**config.mk**
```make
export PLATFORM = ihp-sg13g2
export DESIGN_NAME = i2c_cond_det
export DESIGN_NICKNAME = d
export VERILOG_FILES = /design/src/rtl/i2c_mon_pkg.sv /design/src/rtl/i2c_line_filter.sv /design/src/rtl/i2c_cond_det.sv
export SDC_FILE = /design/constraint.sdc
export NUM_CORES = 1
export LEC_CHECK = 0
export BUFFER_PORTS_ARGS = -buffer_cell sg13g2_buf_2
export CORE_UTILIZATION = 42
export DETAILED_ROUTE_END_ITERATION = 6
export PLACE_DENSITY = 0.65
export SLEW_MARGIN = 15
export SYNTH_ARGS = -nofsm -noshare
export SYNTH_HDL_FRONTEND = slang
export SYNTH_HIERARCHICAL = 1
export SYNTH_SLANG_ARGS = --single-unit
```
**constraint.sdc**
```tcl
create_clock -name clk -period 1.9 [get_ports clk]
set_clock_uncertainty 0.2 [all_clocks]
set_input_delay 0.095 -clock clk [delete_from_list [all_inputs] [get_ports clk]]
set_output_delay 0.095 -clock clk [all_outputs]
set_load 0.02 [all_outputs]
```
**src/rtl/i2c_mon_pkg.sv**
```systemverilog
// Shared definitions for the multi-channel I2C START/STOP/byte monitor.
package i2c_mon_pkg;

    typedef enum logic [1:0] {
        IDLE = 2'd0,
        BITS = 2'd1,
        ACK  = 2'd2
    } state_e;

    localparam int   BITS_PER_BYTE = 8;
    localparam logic LINE_IDLE     = 1'b1;

endpackage

```
**src/rtl/i2c_line_filter.sv**
```systemverilog
// Two-flop synchroniser followed by a FILT_LEN-sample glitch filter for one
// open-drain bus line; resets to the idle (released) level.
module i2c_line_filter
    import i2c_mon_pkg::*;
#(
    parameter int FILT_LEN = 4,
    parameter int FCW      = 8
) (
    input  logic clk_i,
    input  logic reset_i,
    input  logic line_i,
    output logic line_o
);

    localparam logic [FCW-1:0] CNT_LAST = FCW'(FILT_LEN - 1);

    logic           sync1_q;
    logic           sync2_q;
    logic           filt_q;
    logic           filt_d;
    logic [FCW-1:0] cnt_q;
    logic [FCW-1:0] cnt_d;

    // Filtered value follows the sample only after FILT_LEN consecutive disagreeing samples.
    always_comb begin
        filt_d = filt_q;
        cnt_d  = {FCW{1'b0}};
        if (sync2_q != filt_q) begin
            if (cnt_q == CNT_LAST) begin
                filt_d = sync2_q;
                cnt_d  = {FCW{1'b0}};
            end else begin
                cnt_d = cnt_q + FCW'(1);
            end
        end else begin
            cnt_d = {FCW{1'b0}};
        end
    end

    // Synchroniser, filter counter and filtered value registers.
    always_ff @(posedge clk_i or posedge reset_i) begin
        if (reset_i) begin
            sync1_q <= LINE_IDLE;
            sync2_q <= LINE_IDLE;
            filt_q  <= LINE_IDLE;
            cnt_q   <= {FCW{1'b0}};
        end else begin
            sync1_q <= line_i;
            sync2_q <= sync1_q;
            filt_q  <= filt_d;
            cnt_q   <= cnt_d;
        end
    end

    assign line_o = filt_q;

endmodule

```
**src/rtl/i2c_cond_det.sv**
```systemverilog
// Passive NCH-channel I2C monitor: START/rSTART/STOP pulses, busy level, bytes
// and ACK bits. Optional SCL-low timeout is built only when I2C_TIMEOUT_EN is defined.
module i2c_cond_det
    import i2c_mon_pkg::*;
#(
    parameter int NCH      = 1,
    parameter int FILT_LEN = 4,
    parameter int FCW      = 8
`ifdef I2C_TIMEOUT_EN
    , parameter int TO_CYC = 65536
`endif
) (
    input  logic             clk,
    input  logic             reset,
    input  logic [NCH-1:0]   sda_i,
    input  logic [NCH-1:0]   scl_i,
    output logic [NCH-1:0]   start_o,
    output logic [NCH-1:0]   rstart_o,
    output logic [NCH-1:0]   stop_o,
    output logic [NCH-1:0]   busy_o,
    output logic [NCH-1:0]   byte_vld_o,
    output logic [8*NCH-1:0] byte_o,
    output logic [NCH-1:0]   ack_vld_o,
    output logic [NCH-1:0]   ack_o,
    output logic [NCH-1:0]   timeout_o
);

    for (genvar ch = 0; ch < NCH; ch++) begin : g_ch
        logic       sda_f, scl_f, sda_p_q, scl_p_q;
        logic       start_c, stop_c, scl_rise_c, to_hit;
        state_e     state_q, state_d;
        logic [3:0] bit_cnt_q, bit_cnt_d;
        logic [6:0] shreg_q, shreg_d;
        logic [7:0] byte_q, byte_d;
        logic       ack_q, ack_d, busy_q, busy_d;
        logic       start_q, start_d, rstart_q, rstart_d, stop_q, stop_d;
        logic       bvld_q, bvld_d, avld_q, avld_d;

        i2c_line_filter #(.FILT_LEN(FILT_LEN), .FCW(FCW)) u_sda_filt (
            .clk_i(clk), .reset_i(reset), .line_i(sda_i[ch]), .line_o(sda_f)
        );
        i2c_line_filter #(.FILT_LEN(FILT_LEN), .FCW(FCW)) u_scl_filt (
            .clk_i(clk), .reset_i(reset), .line_i(scl_i[ch]), .line_o(scl_f)
        );

        // Requiring SCL stable across the sample pair turns coincident SDA/SCL edges into data.
        assign start_c    = sda_p_q & ~sda_f & scl_p_q & scl_f;
        assign stop_c     = ~sda_p_q & sda_f & scl_p_q & scl_f;
        assign scl_rise_c = ~scl_p_q & scl_f;

`ifdef I2C_TIMEOUT_EN
        localparam int TOW = $clog2(TO_CYC + 1);
        logic [TOW-1:0] to_cnt_q, to_cnt_d;
        logic           tout_q;

        assign to_hit = busy_q & ~scl_f & (to_cnt_q == TOW'(TO_CYC - 1));

        // SCL-low cycle counter, only meaningful while a transfer is in progress.
        always_comb begin
            to_cnt_d = {TOW{1'b0}};
            if (busy_q && !scl_f && !to_hit) begin
                to_cnt_d = to_cnt_q + TOW'(1);
            end else begin
                to_cnt_d = {TOW{1'b0}};
            end
        end

        // Timeout counter and pulse registers.
        always_ff @(posedge clk or posedge reset) begin
            if (reset) begin
                to_cnt_q <= {TOW{1'b0}};
                tout_q   <= 1'b0;
            end else begin
                to_cnt_q <= to_cnt_d;
                tout_q   <= to_hit;
            end
        end

        assign timeout_o[ch] = tout_q;
`else
        assign to_hit        = 1'b0;
        assign timeout_o[ch] = 1'b0;
`endif

        // State register together with the edge history and registered outputs.
        always_ff @(posedge clk or posedge reset) begin
            if (reset) begin
                sda_p_q   <= LINE_IDLE;
                scl_p_q   <= LINE_IDLE;
                state_q   <= IDLE;
                bit_cnt_q <= 4'd0;
                shreg_q   <= 7'd0;
                byte_q    <= 8'd0;
                ack_q     <= 1'b0;
                busy_q    <= 1'b0;
                start_q   <= 1'b0;
                rstart_q  <= 1'b0;
                stop_q    <= 1'b0;
                bvld_q    <= 1'b0;
                avld_q    <= 1'b0;
            end else begin
                sda_p_q   <= sda_f;
                scl_p_q   <= scl_f;
                state_q   <= state_d;
                bit_cnt_q <= bit_cnt_d;
                shreg_q   <= shreg_d;
                byte_q    <= byte_d;
                ack_q     <= ack_d;
                busy_q    <= busy_d;
                start_q   <= start_d;
                rstart_q  <= rstart_d;
                stop_q    <= stop_d;
                bvld_q    <= bvld_d;
                avld_q    <= avld_d;
            end
        end

        // Next-state logic: STOP/timeout win, then START, then SCL-driven bit progress.
        always_comb begin
            state_d = state_q;
            if (stop_c || to_hit) begin
                state_d = IDLE;
            end else if (start_c) begin
                state_d = BITS;
            end else begin
                case (state_q)
                    IDLE:    state_d = IDLE;
                    BITS:    state_d = (scl_rise_c && bit_cnt_q == 4'(BITS_PER_BYTE - 1)) ? ACK : BITS;
                    ACK:     state_d = scl_rise_c ? BITS : ACK;
                    default: state_d = IDLE;
                endcase
            end
        end

        // Output/datapath next values; byte_o and ack_o hold between updates.
        always_comb begin
            bit_cnt_d = bit_cnt_q;
            shreg_d   = shreg_q;
            byte_d    = byte_q;
            ack_d     = ack_q;
            busy_d    = busy_q;
            start_d   = 1'b0;
            rstart_d  = 1'b0;
            stop_d    = 1'b0;
            bvld_d    = 1'b0;
            avld_d    = 1'b0;
            if (stop_c) begin
                stop_d    = 1'b1;
                busy_d    = 1'b0;
                bit_cnt_d = 4'd0;
            end else if (to_hit) begin
                busy_d    = 1'b0;
                bit_cnt_d = 4'd0;
            end else if (start_c) begin
                start_d   = (state_q == IDLE);
                rstart_d  = (state_q != IDLE);
                busy_d    = 1'b1;
                bit_cnt_d = 4'd0;
            end else if (scl_rise_c) begin
                case (state_q)
                    BITS: begin
                        shreg_d   = {shreg_q[5:0], sda_f};
                        bit_cnt_d = bit_cnt_q + 4'd1;
                        if (bit_cnt_q == 4'(BITS_PER_BYTE - 1)) begin
                            byte_d = {shreg_q, sda_f};
                            bvld_d = 1'b1;
                        end else begin
                            bvld_d = 1'b0;
                        end
                    end
                    ACK: begin
                        ack_d     = sda_f;
                        avld_d    = 1'b1;
                        bit_cnt_d = 4'd0;
                    end
                    default: bit_cnt_d = bit_cnt_q;
                endcase
            end else begin
                bit_cnt_d = bit_cnt_q;
            end
        end

        assign start_o[ch]        = start_q;
        assign rstart_o[ch]       = rstart_q;
        assign stop_o[ch]         = stop_q;
        assign busy_o[ch]         = busy_q;
        assign byte_vld_o[ch]     = bvld_q;
        assign byte_o[8*ch +: 8]  = byte_q;
        assign ack_vld_o[ch]      = avld_q;
        assign ack_o[ch]          = ack_q;
    end

endmodule

```
**ihp-sg13g2_excerpts/config.mk**
```make
# Excerpt of ihp-sg13g2/config.mk
# A value set with ?= is a default, which the design's own settings replace.
export DONT_USE_CELLS += \
sg13g2_lgcp_1 \
sg13g2_sighold \
sg13g2_slgcp_1 \
sg13g2_dfrbp_2
export IO_PLACER_V ?= Metal2
export IO_PLACER_H ?= Metal3
export MIN_ROUTING_LAYER    ?= Metal2
export MAX_ROUTING_LAYER    ?= Metal5
```
**ihp-sg13g2_excerpts/tech.lef**
```lef
# Excerpt of ihp-sg13g2/lef/sg13g2_tech.lef
LAYER Metal2
  TYPE ROUTING ;
  DIRECTION VERTICAL ;
  PITCH 0.48 ;
  WIDTH 0.20 ;
END Metal2
LAYER Metal3
  TYPE ROUTING ;
  DIRECTION HORIZONTAL ;
  PITCH 0.42 ;
  WIDTH 0.20 ;
END Metal3
LAYER Metal4
  TYPE ROUTING ;
  DIRECTION VERTICAL ;
  PITCH 0.48 ;
  WIDTH 0.20 ;
END Metal4
LAYER Metal5
  TYPE ROUTING ;
  DIRECTION HORIZONTAL ;
  PITCH 0.42 ;
  WIDTH 0.20 ;
END Metal5
# Excerpt of ihp-sg13g2/lef/sg13g2_stdcell.lef
SITE CoreSite
  CLASS CORE ;
  SIZE 0.48 BY 3.78 ;
END CoreSite
```
**ihp-sg13g2_excerpts/setRC.tcl**
```tcl
# Excerpt of ihp-sg13g2/setRC.tcl
# Resistance in kohm and capacitance in pF, per um of wire. Final timing uses extracted values instead.
set_layer_rc -layer Metal2 -resistance 2.53519E-03 -capacitance 1.69121E-04
set_layer_rc -layer Metal3 -resistance 1.54329E-03 -capacitance 1.82832E-04
set_layer_rc -layer Metal4 -resistance 6.31424E-04 -capacitance 1.66454E-04
set_layer_rc -layer Metal5 -resistance 6.84051E-04 -capacitance 8.57431E-05
set_wire_rc -signal -resistance 2.07259E-03 -capacitance 1.73072E-04
set_wire_rc -clock -resistance 2.48603E-03 -capacitance 1.44812E-04
```
**ihp-sg13g2_excerpts/cells.lib**
```liberty
/* Excerpt of the cell library that the flow read, with its values unchanged. Cells: for some kinds
   of gate, the type with the most total area after synthesis. It also covers part of the worst
   setup path after synthesis. Delay tables are given for some arcs of that path. Other cells,
   attributes and tables are omitted. */
/* ihp-sg13g2/lib/sg13g2_stdcell_typ_1p20V_25C.lib */
library (sg13g2_stdcell_typ_1p20V_25C) {
  delay_model : table_lookup;
  capacitive_load_unit (1,pf);
  leakage_power_unit : "1pW";
  time_unit : "1ns";
  voltage_unit : "1V";
  input_threshold_pct_fall : 50;
  input_threshold_pct_rise : 50;
  nom_temperature : 25;
  nom_voltage : 1.2;
  output_threshold_pct_fall : 50;
  output_threshold_pct_rise : 50;
  slew_lower_threshold_pct_fall : 20;
  slew_lower_threshold_pct_rise : 20;
  slew_upper_threshold_pct_fall : 80;
  slew_upper_threshold_pct_rise : 80;
  operating_conditions (sg13g2_stdcell_typ_1p20V_25C) {
    process : 1;
    temperature : 25;
    voltage : 1.2;
  }
  lu_table_template (TIMING_DELAY_7x7ds1) {
    variable_1 : input_net_transition;
    variable_2 : total_output_net_capacitance;
  }
  cell (sg13g2_and2_2) {
    area : 10.8864;
    pin (X) {
      direction : "output";
      function : "(A*B)";
      timing () {
        related_pin : "B";
        timing_sense : positive_unate;
        timing_type : combinational;
        cell_rise (TIMING_DELAY_7x7ds1) {
          index_1 ("0.0186, 0.0966, 0.174, 0.3294, 0.6408, 1.263, 2.5074");
          index_2 ("0.001, 0.0468, 0.078, 0.1296, 0.216, 0.36, 0.6");
          values ( \
            "0.0863817, 0.164218, 0.208246, 0.280281, 0.400073, 0.599395, 0.931629", \
            "0.119986, 0.198528, 0.24261, 0.314469, 0.434329, 0.633674, 0.965843", \
            "0.144608, 0.224905, 0.269037, 0.341002, 0.460875, 0.660283, 0.993076", \
            "0.181627, 0.265615, 0.309697, 0.381248, 0.500942, 0.700111, 1.03208", \
            "0.235511, 0.327055, 0.370792, 0.442369, 0.561368, 0.760781, 1.09274", \
            "0.307934, 0.414085, 0.460001, 0.531162, 0.650285, 0.849322, 1.18049", \
            "0.403586, 0.532255, 0.582371, 0.656539, 0.775702, 0.97391, 1.30546" \
          );
        }
      }
    }
    pin (A) {
      direction : "input";
      capacitance : 0.00253864;
    }
    pin (B) {
      direction : "input";
      capacitance : 0.00255322;
    }
  }
  cell (sg13g2_dfrbpq_1) {
    area : 48.9888;
    cell_leakage_power : 510.516;
    pin (Q) {
      direction : "output";
      function : "IQ";
    }
    pin (CLK) {
      direction : "input";
      capacitance : 0.00276968;
    }
    pin (D) {
      direction : "input";
      capacitance : 0.00141962;
    }
    pin (RESET_B) {
      direction : "input";
      capacitance : 0.00508666;
    }
    ff (IQ,IQN) {
      clear : "RESET_B'";
      clocked_on : "CLK";
      next_state : "D";
    }
  }
  cell (sg13g2_inv_1) {
    area : 5.4432;
    cell_leakage_power : 63.0032;
    pin (Y) {
      direction : "output";
      function : "!(A)";
      timing () {
        related_pin : "A";
        timing_sense : negative_unate;
        timing_type : combinational;
        cell_rise (TIMING_DELAY_7x7ds1) {
          index_1 ("0.0186, 0.0966, 0.174, 0.3294, 0.6408, 1.263, 2.5074");
          index_2 ("0.001, 0.0234, 0.039, 0.0648, 0.108, 0.18, 0.3");
          values ( \
            "0.0205647, 0.0848969, 0.128137, 0.199515, 0.318905, 0.518173, 0.849492", \
            "0.0398334, 0.127379, 0.172342, 0.243951, 0.363448, 0.563548, 0.894211", \
            "0.0494593, 0.16103, 0.211237, 0.285953, 0.405855, 0.604919, 0.93662", \
            "0.06145, 0.213087, 0.276414, 0.363301, 0.491278, 0.693125, 1.02497", \
            "0.0755205, 0.288689, 0.374069, 0.487653, 0.64212, 0.86334, 1.20383", \
            "0.0904964, 0.386189, 0.508826, 0.663145, 0.869187, 1.1435, 1.52963", \
            "0.103076, 0.507299, 0.680755, 0.904929, 1.19043, 1.56201, 2.05537" \
          );
        }
      }
    }
    pin (A) {
      direction : "input";
      capacitance : 0.00286745;
    }
  }
  cell (sg13g2_mux2_1) {
    area : 18.144;
    cell_leakage_power : 246.339;
    pin (X) {
      direction : "output";
      function : "(!S*A0)+(S*A1)";
    }
    pin (A0) {
      direction : "input";
      capacitance : 0.00278055;
    }
    pin (A1) {
      direction : "input";
      capacitance : 0.00288461;
    }
    pin (S) {
      direction : "input";
      capacitance : 0.00505031;
    }
  }
  cell (sg13g2_nand2b_1) {
    area : 9.072;
    cell_leakage_power : 128.618;
    pin (Y) {
      direction : "output";
      function : "!(!A_N*B)";
    }
    pin (A_N) {
      direction : "input";
      capacitance : 0.00224218;
    }
    pin (B) {
      direction : "input";
      capacitance : 0.00302537;
    }
  }
}
```
After elaboration in Yosys (flattened, before gate mapping)
Cells that the tools add are included.
{"block": "op_classes", "addsub": 3, "n_bitwise": 12, "eq_ne": 7, "muxes": 29, "n_reduce_logical": 12}
{"cell": "$mux 8", "count": 4}
{"cell": "$add 8x1->8 const B", "count": 2}
{"cell": "$eq 8x2->1 const B", "count": 2}
{"cell": "$mux 1", "count": 16}
{"cell": "$mux 4", "count": 3}
{"cell": "$mux 2", "count": 4}
{"cell": "$pmux 4 s2", "count": 1}
{"cell": "$reduce_and 4->1", "count": 2}
{"cell": "$and 1x1->1", "count": 7}
{"cell": "$reduce_and 2->1", "count": 3}
{"cell": "$not 1->1", "count": 5}
{"cell": "$reduce_and 5->1", "count": 1}
{"cell": "$add 4x1->4 const B", "count": 1}
{"cell": "$eq 4x3->1 const B", "count": 1}
{"cell": "$pmux 2 s2", "count": 1}
{"cell": "$reduce_bool 2->1", "count": 2}
{"cell": "$reduce_bool 4->1", "count": 1}
{"cell": "$reduce_bool 3->1", "count": 1}
{"cell": "$eq 2x1->1 const B", "count": 1}
{"cell": "$eq 2x2->1 const B", "count": 1}
{"cell": "$logic_not 2->1", "count": 1}
{"cell": "$ne 1x1->1", "count": 2}
{"cell": "$logic_and 1x1->1", "count": 1}
{"block": "totals", "register_bits": 52, "inputBits": 4, "wordCells": 84}

Logic depth before layout (Yosys ltp)
{"block": "logic_depth", "depth_word": 7, "depth_mapped": 7, "mapped_depth_nobuf": 5}

Cells and area by module
The synthesis kept the hierarchy.
{"mod": "i2c_cond_det", "instances": 1, "seq_area_each_um2": 1469.7, "area_each_um2": 2269.8, "cells_per_inst": 97}
{"mod": "i2c_line_filter", "instances": 2, "seq_area_each_um2": 538.9, "area_each_um2": 947.1, "cells_per_inst": 51}

Least setup slack after synthesis
Ideal clock, no wire load.
{"block": "synth_path", "kind": "register -> register", "from": "register g_ch[0].u_scl_filt.filt_q", "to": "register g_ch[0].byte_q[0] (netlist: byte_o[0])", "t_required_ns": 1.578, "path_slack_ns": 0.608, "arrival_time_ns": 0.970, "stages_incl_launch_ff": 8, "path_buffers": 2, "period_less_slack_ns": 1.292, "cell_sequence": "dfrbpq_1 inv_1 and2_2 buf_8 nand2_2 nor3_2 buf_8 mux2_1"}
{"block": "synth_via", "elab_chain_len": 3}
{"element": "from (decl)", "line_no": "i2c_line_filter.sv:19", "text": "logic filt_q;"}
{"element": "from (signal assigned)", "line_no": "i2c_line_filter.sv:50", "text": "filt_q <= filt_d;"}
{"element": "$and 1x1->1, on equally long branches", "line_no": "i2c_cond_det.sv:48, i2c_cond_det.sv:47"}
{"element": "$not 1->1 (no source line)"}
{"element": "$reduce_and 5->1 (no source line) *"}
{"element": "to (signal assigned)", "line_no": "i2c_cond_det.sv:107", "text": "byte_q <= byte_d;"}
{"element": "to (decl)", "line_no": "i2c_cond_det.sv:34", "text": "logic [7:0] byte_q, byte_d;"}
Every way passes the cells marked *; elsewhere a longest branch is shown, timed or not.
A chain may end at the register's enable or synchronous reset.

Worst setup path in the final report
{"block": "layout_path", "from": "register g_ch[0].u_scl_filt.filt_q", "to": "register g_ch[0].byte_q[1] (netlist: byte_o[1])"}
The elaborated chain is that of the path after synthesis.

Cells and area after synthesis, for the excerpt's cell types
{"lib_cell": "dfrbpq_1", "count": 52, "total_area_um2": 2547.4}
{"lib_cell": "mux2_1", "count": 12, "total_area_um2": 217.7}
{"lib_cell": "nand2b_1", "count": 13, "total_area_um2": 117.9}
{"lib_cell": "inv_1", "count": 18, "total_area_um2": 98.0}
{"lib_cell": "and2_2", "count": 1, "total_area_um2": 10.9}
{"lib_cell": "other types (27)", "count": 103, "total_area_um2": 1172.1}
{"lib_cell": "all cells", "count": 199, "total_area_um2": 4164.0}

Worst setup path after synthesis, arc by arc
Ideal clock, no wire load.
{"block": "synth_path_start", "kind": "register -> register", "launch_clk_at_ns": 0.0000}
{"lib_cell": "dfrbpq_1", "arc": "CLK->Q", "edge_in_out": "rise->fall", "input_transition_ns": 0.0000, "fanout": 5, "load_cap_pF": 0.0157, "arc_delay_ns": 0.1814, "t_out_ns": 0.1814}
{"lib_cell": "inv_1", "arc": "A->Y", "edge_in_out": "fall->rise", "input_transition_ns": 0.0567, "fanout": 4, "load_cap_pF": 0.0111, "arc_delay_ns": 0.0642, "t_out_ns": 0.2455}
{"lib_cell": "and2_2", "arc": "B->X", "edge_in_out": "rise->rise", "input_transition_ns": 0.0591, "fanout": 1, "load_cap_pF": 0.0087, "arc_delay_ns": 0.1170, "t_out_ns": 0.3625}
{"lib_cell": "buf_8", "arc": "A->X", "edge_in_out": "rise->rise", "input_transition_ns": 0.0379, "fanout": 7, "load_cap_pF": 0.0228, "arc_delay_ns": 0.0738, "t_out_ns": 0.4363}
{"lib_cell": "nand2_2", "arc": "A->Y", "edge_in_out": "rise->fall", "input_transition_ns": 0.0258, "fanout": 8, "load_cap_pF": 0.0372, "arc_delay_ns": 0.1107, "t_out_ns": 0.5470}
{"lib_cell": "nor3_2", "arc": "B->Y", "edge_in_out": "fall->rise", "input_transition_ns": 0.1218, "fanout": 2, "load_cap_pF": 0.0138, "arc_delay_ns": 0.1535, "t_out_ns": 0.7005}
{"lib_cell": "buf_8", "arc": "A->X", "edge_in_out": "rise->rise", "input_transition_ns": 0.1298, "fanout": 10, "load_cap_pF": 0.0425, "arc_delay_ns": 0.1209, "t_out_ns": 0.8214}
{"lib_cell": "mux2_1", "arc": "S->X", "edge_in_out": "rise->fall", "input_transition_ns": 0.0391, "fanout": 1, "load_cap_pF": 0.0014, "arc_delay_ns": 0.1486, "t_out_ns": 0.9701}
{"block": "synth_path_end", "arrival_time_ns": 0.9701, "t_required_ns": 1.5779, "path_slack_ns": 0.6079}

==> results.md <==
* Run status: finished with violations
* Failing checks: negative hold slack
* Buffers added on ports at 18
* Vias in the first global route at 1,485
* Die area at 18,100 sq um
* Syn Area/Cell at 20.9 sq um
* Max-Cap Viols at 0
* WP buf/inv at 2
* Die Wd at 135 um
* Seq/Total Area, Yosys at 61.2%
* Power per Cell Area at 608 nW/um^2
* Flops & latches, synth at 52
* Overall routed net length at 5300 um
* Post-CTS setup buffer count at 0
* # diodes at 0
* Drt pass-1 iters at 4
* CTS H-Tree Depth at 3
* Post-DP Area at 4310 sq um
* Deepest clock path buffer count at 2
* Total Neg Setup Slack at 0 ns
* Max incr delay on CP at 0.24 ns
* Final Hold Viols at 1
* Yosys Warn Count at 5
* # IOs at 20
* Worst slew pin tran at 0.255 ns
* Root Buffer: buf_4
* Die height at 135 um
* Hold_ws at -0.00107 ns
* Resized Gates After CTS at 0
* Most frequent cells in the layout: dfrbpq_1, inv_1, buf_2
* DP Worst Slack at 0.314 ns
* Clock Latency Late Sink at 0.23 ns
* RSZ-0062 raised after global routing: false
* First-pass GRT wire length at 8710 um
* Startpoint Class: flip-flop
* Critical Path End Type: flip-flop
* CTS Sinks at 52
* Tightest Hold Check Type: reg -> reg
* CP Max Fanout at 8
* Final setup violation count at 0
* Fmax at 0.630 GHz
* P_leak at 326 nW
* FP Rows at 25
* Remaining Overflow, GRT at 0
* Tap cells at 0
* Arrival time of the worst setup path at 1.51 ns
* DR WL/cell at 22.5 um
* Top_reg_cell synth: dfrbpq_1
* Clk slew on worst S/H paths at 0.05 ns
* Commonest non-fill, non-tap cell in the layout: dfrbpq_1
* Synth Instances at 199
* Residual DRC count at 0
* Via count at 1,458
* Starting Density at 44.6%
* Routability Congestion at 0.456
* Share of layout cells above drive strength 1 at 17.0%
* Area grow syn2layout at 8.28%
* Core footprint at 9340 sq um
* Initial antenna violation count at 0
* Via density at 6.20
* Synth Net Count at 203
* CTS Buf Count at 9
* DRT iter0 DRCs at 70
* Worst IR drop on VDD at 2.91 mV
* Critical Path RT at 1.82 ns
* Hpwl dp at 3940 um
* Design area at 4510 sq um
* Final ANT Viol Nets at 0
* Worst path slowest cell: nor3_2
* Tot Pwr at 2.74 mW
* Max-fanout violation count at 0
* Max-slew violation count at 0
* Nets at 237
* CP top delay family: simple AND/OR/NAND/NOR gates
* Final critical-path required period at 1.59 ns
* Crit Path Class: reg -> reg
* Pin count of the biggest net entering global routing at 9
* Cell Chain, Critical Path: inv_1, and2_2, nand2_2, nor3_2, buf_1, mux2_1
* Slew headroom at 89.8%
* Period utilization at 83.5%
* Library cells used by synthesis at 32
* Synthesized cell area at 4160 sq um
* Total track usage at 4.32%
* Final worst slack at 0.314 ns
* CTS tree: built
## cell usage after synthesis (2+ instances only)
cell type	number	share of area, %
buf_2	2	0.44
or4_1	2	0.70
nand4_1	7	1.8
xnor2_1	5	1.7
buf_8	2	1.1
nor3_2	3	1.2
and2_1	7	1.5
o21ai_1	7	1.5
nand2b_1	13	2.8
a221oi_1	6	2.1
and3_1	2	0.61
xor2_1	5	1.7
nand3_1	7	1.5
inv_1	18	2.4
nor2b_1	2	0.44
nor2_1	13	2.3
a21o_1	4	1.2
dfrbpq_1	52	61
a21oi_1	3	0.65
mux2_2	6	2.9
and4_1	2	0.70
nand2_1	8	1.4
mux2_1	12	5.2
nand3b_1	3	0.92
## cells by family (layout without fill, tap and decap cells)
kind of cell | count (synthesis) | after routing | share of synthesized area, %
simple gates | 74 | 74 | 17.2
flops | 52 | 52 | 61.2
buf+inv | 23 | 59 | 4.10
compound gates | 21 | 21 | 5.75
mux | 18 | 18 | 8.10
xor+xnor | 10 | 10 | 3.49
other cells | 1 | 1 | 0.174
## through the flow
stage	hold WS [ns]	utilization, %	std cells
final	-0.00107	48.3	235
after global routing	0.00266	48.3	235
after floorplan	-0.0542	-	199
after global placement	-0.0147	46.1	219
after detailed placement	-0.0119	46.1	219
after CTS	0.00124	48.3	235
## report_power, final
group          switching, mW  internal [mW]
clock network          0.226          0.181
logic                  0.237          0.220
registers              0.115           1.76
## area by class of cell
cell class	instances	area (sq um)
fillers	521	4840
flip-flops and latches	52	2550
multi-input cells	123	1440
repair buffers	28	265
clock buffers	9	131
inverters	18	98.0
clock inverters	4	21.8
tie cells	1	7.26
## registers in the layout, indices dropped and copies added (netlist names), 2 cells and up
register,count
byte_o,8
g_ch.u_scl_filt/cnt_q,8
g_ch.u_sda_filt/cnt_q,8
g_ch.shreg_q,7
g_ch.bit_cnt_q,4
g_ch.state_q,2
## path summary, 6_finish.rpt
kind / start / to / slack (ns) / depth (start not counted)
hold / removal: g_ch[0].u_scl_filt/sync1_q$_DFF_PP1_ / g_ch[0].u_scl_filt/sync2_q$_DFF_PP1_ / -0.001 / 0
max in group asynchronous: reset / byte_o[2]$_DFFE_PP0P_ / 0.64 / 5
setup reg to reg: g_ch[0].u_scl_filt/line_o$_DFFE_PP1P_ / byte_o[1]$_DFFE_PP0P_ / 0.31 / 6
setup / recovery: g_ch[0].u_scl_filt/line_o$_DFFE_PP1P_ / byte_o[1]$_DFFE_PP0P_ / 0.31 / 6
hold reg to reg: g_ch[0].u_scl_filt/sync1_q$_DFF_PP1_ / g_ch[0].u_scl_filt/sync2_q$_DFF_PP1_ / -0.001 / 0
min in group asynchronous: reset / g_ch[0].u_scl_filt/line_o$_DFFE_PP1P_ / 0.35 / 3
## timing repair
item | CTS | global route
endpoints found under the setup margin | 0 | 0
hold buffers | 3 | 0
endpoints found under the hold margin | 11 | 0
## layer usage
| layer | vias to the layer above | wire (um) | global-route usage, % |
|---|---|---|---|
| Metal5 | - | 0 | 0 |
| Metal4 | 0 | 109 | 0 |
| Metal3 | 21 | 2360 | 6.75 |
| Metal2 | 641 | 2820 | 11.0 |
| Metal1 | 796 | - | - |
Note: power is estimated with default switching activity, not from simulation.
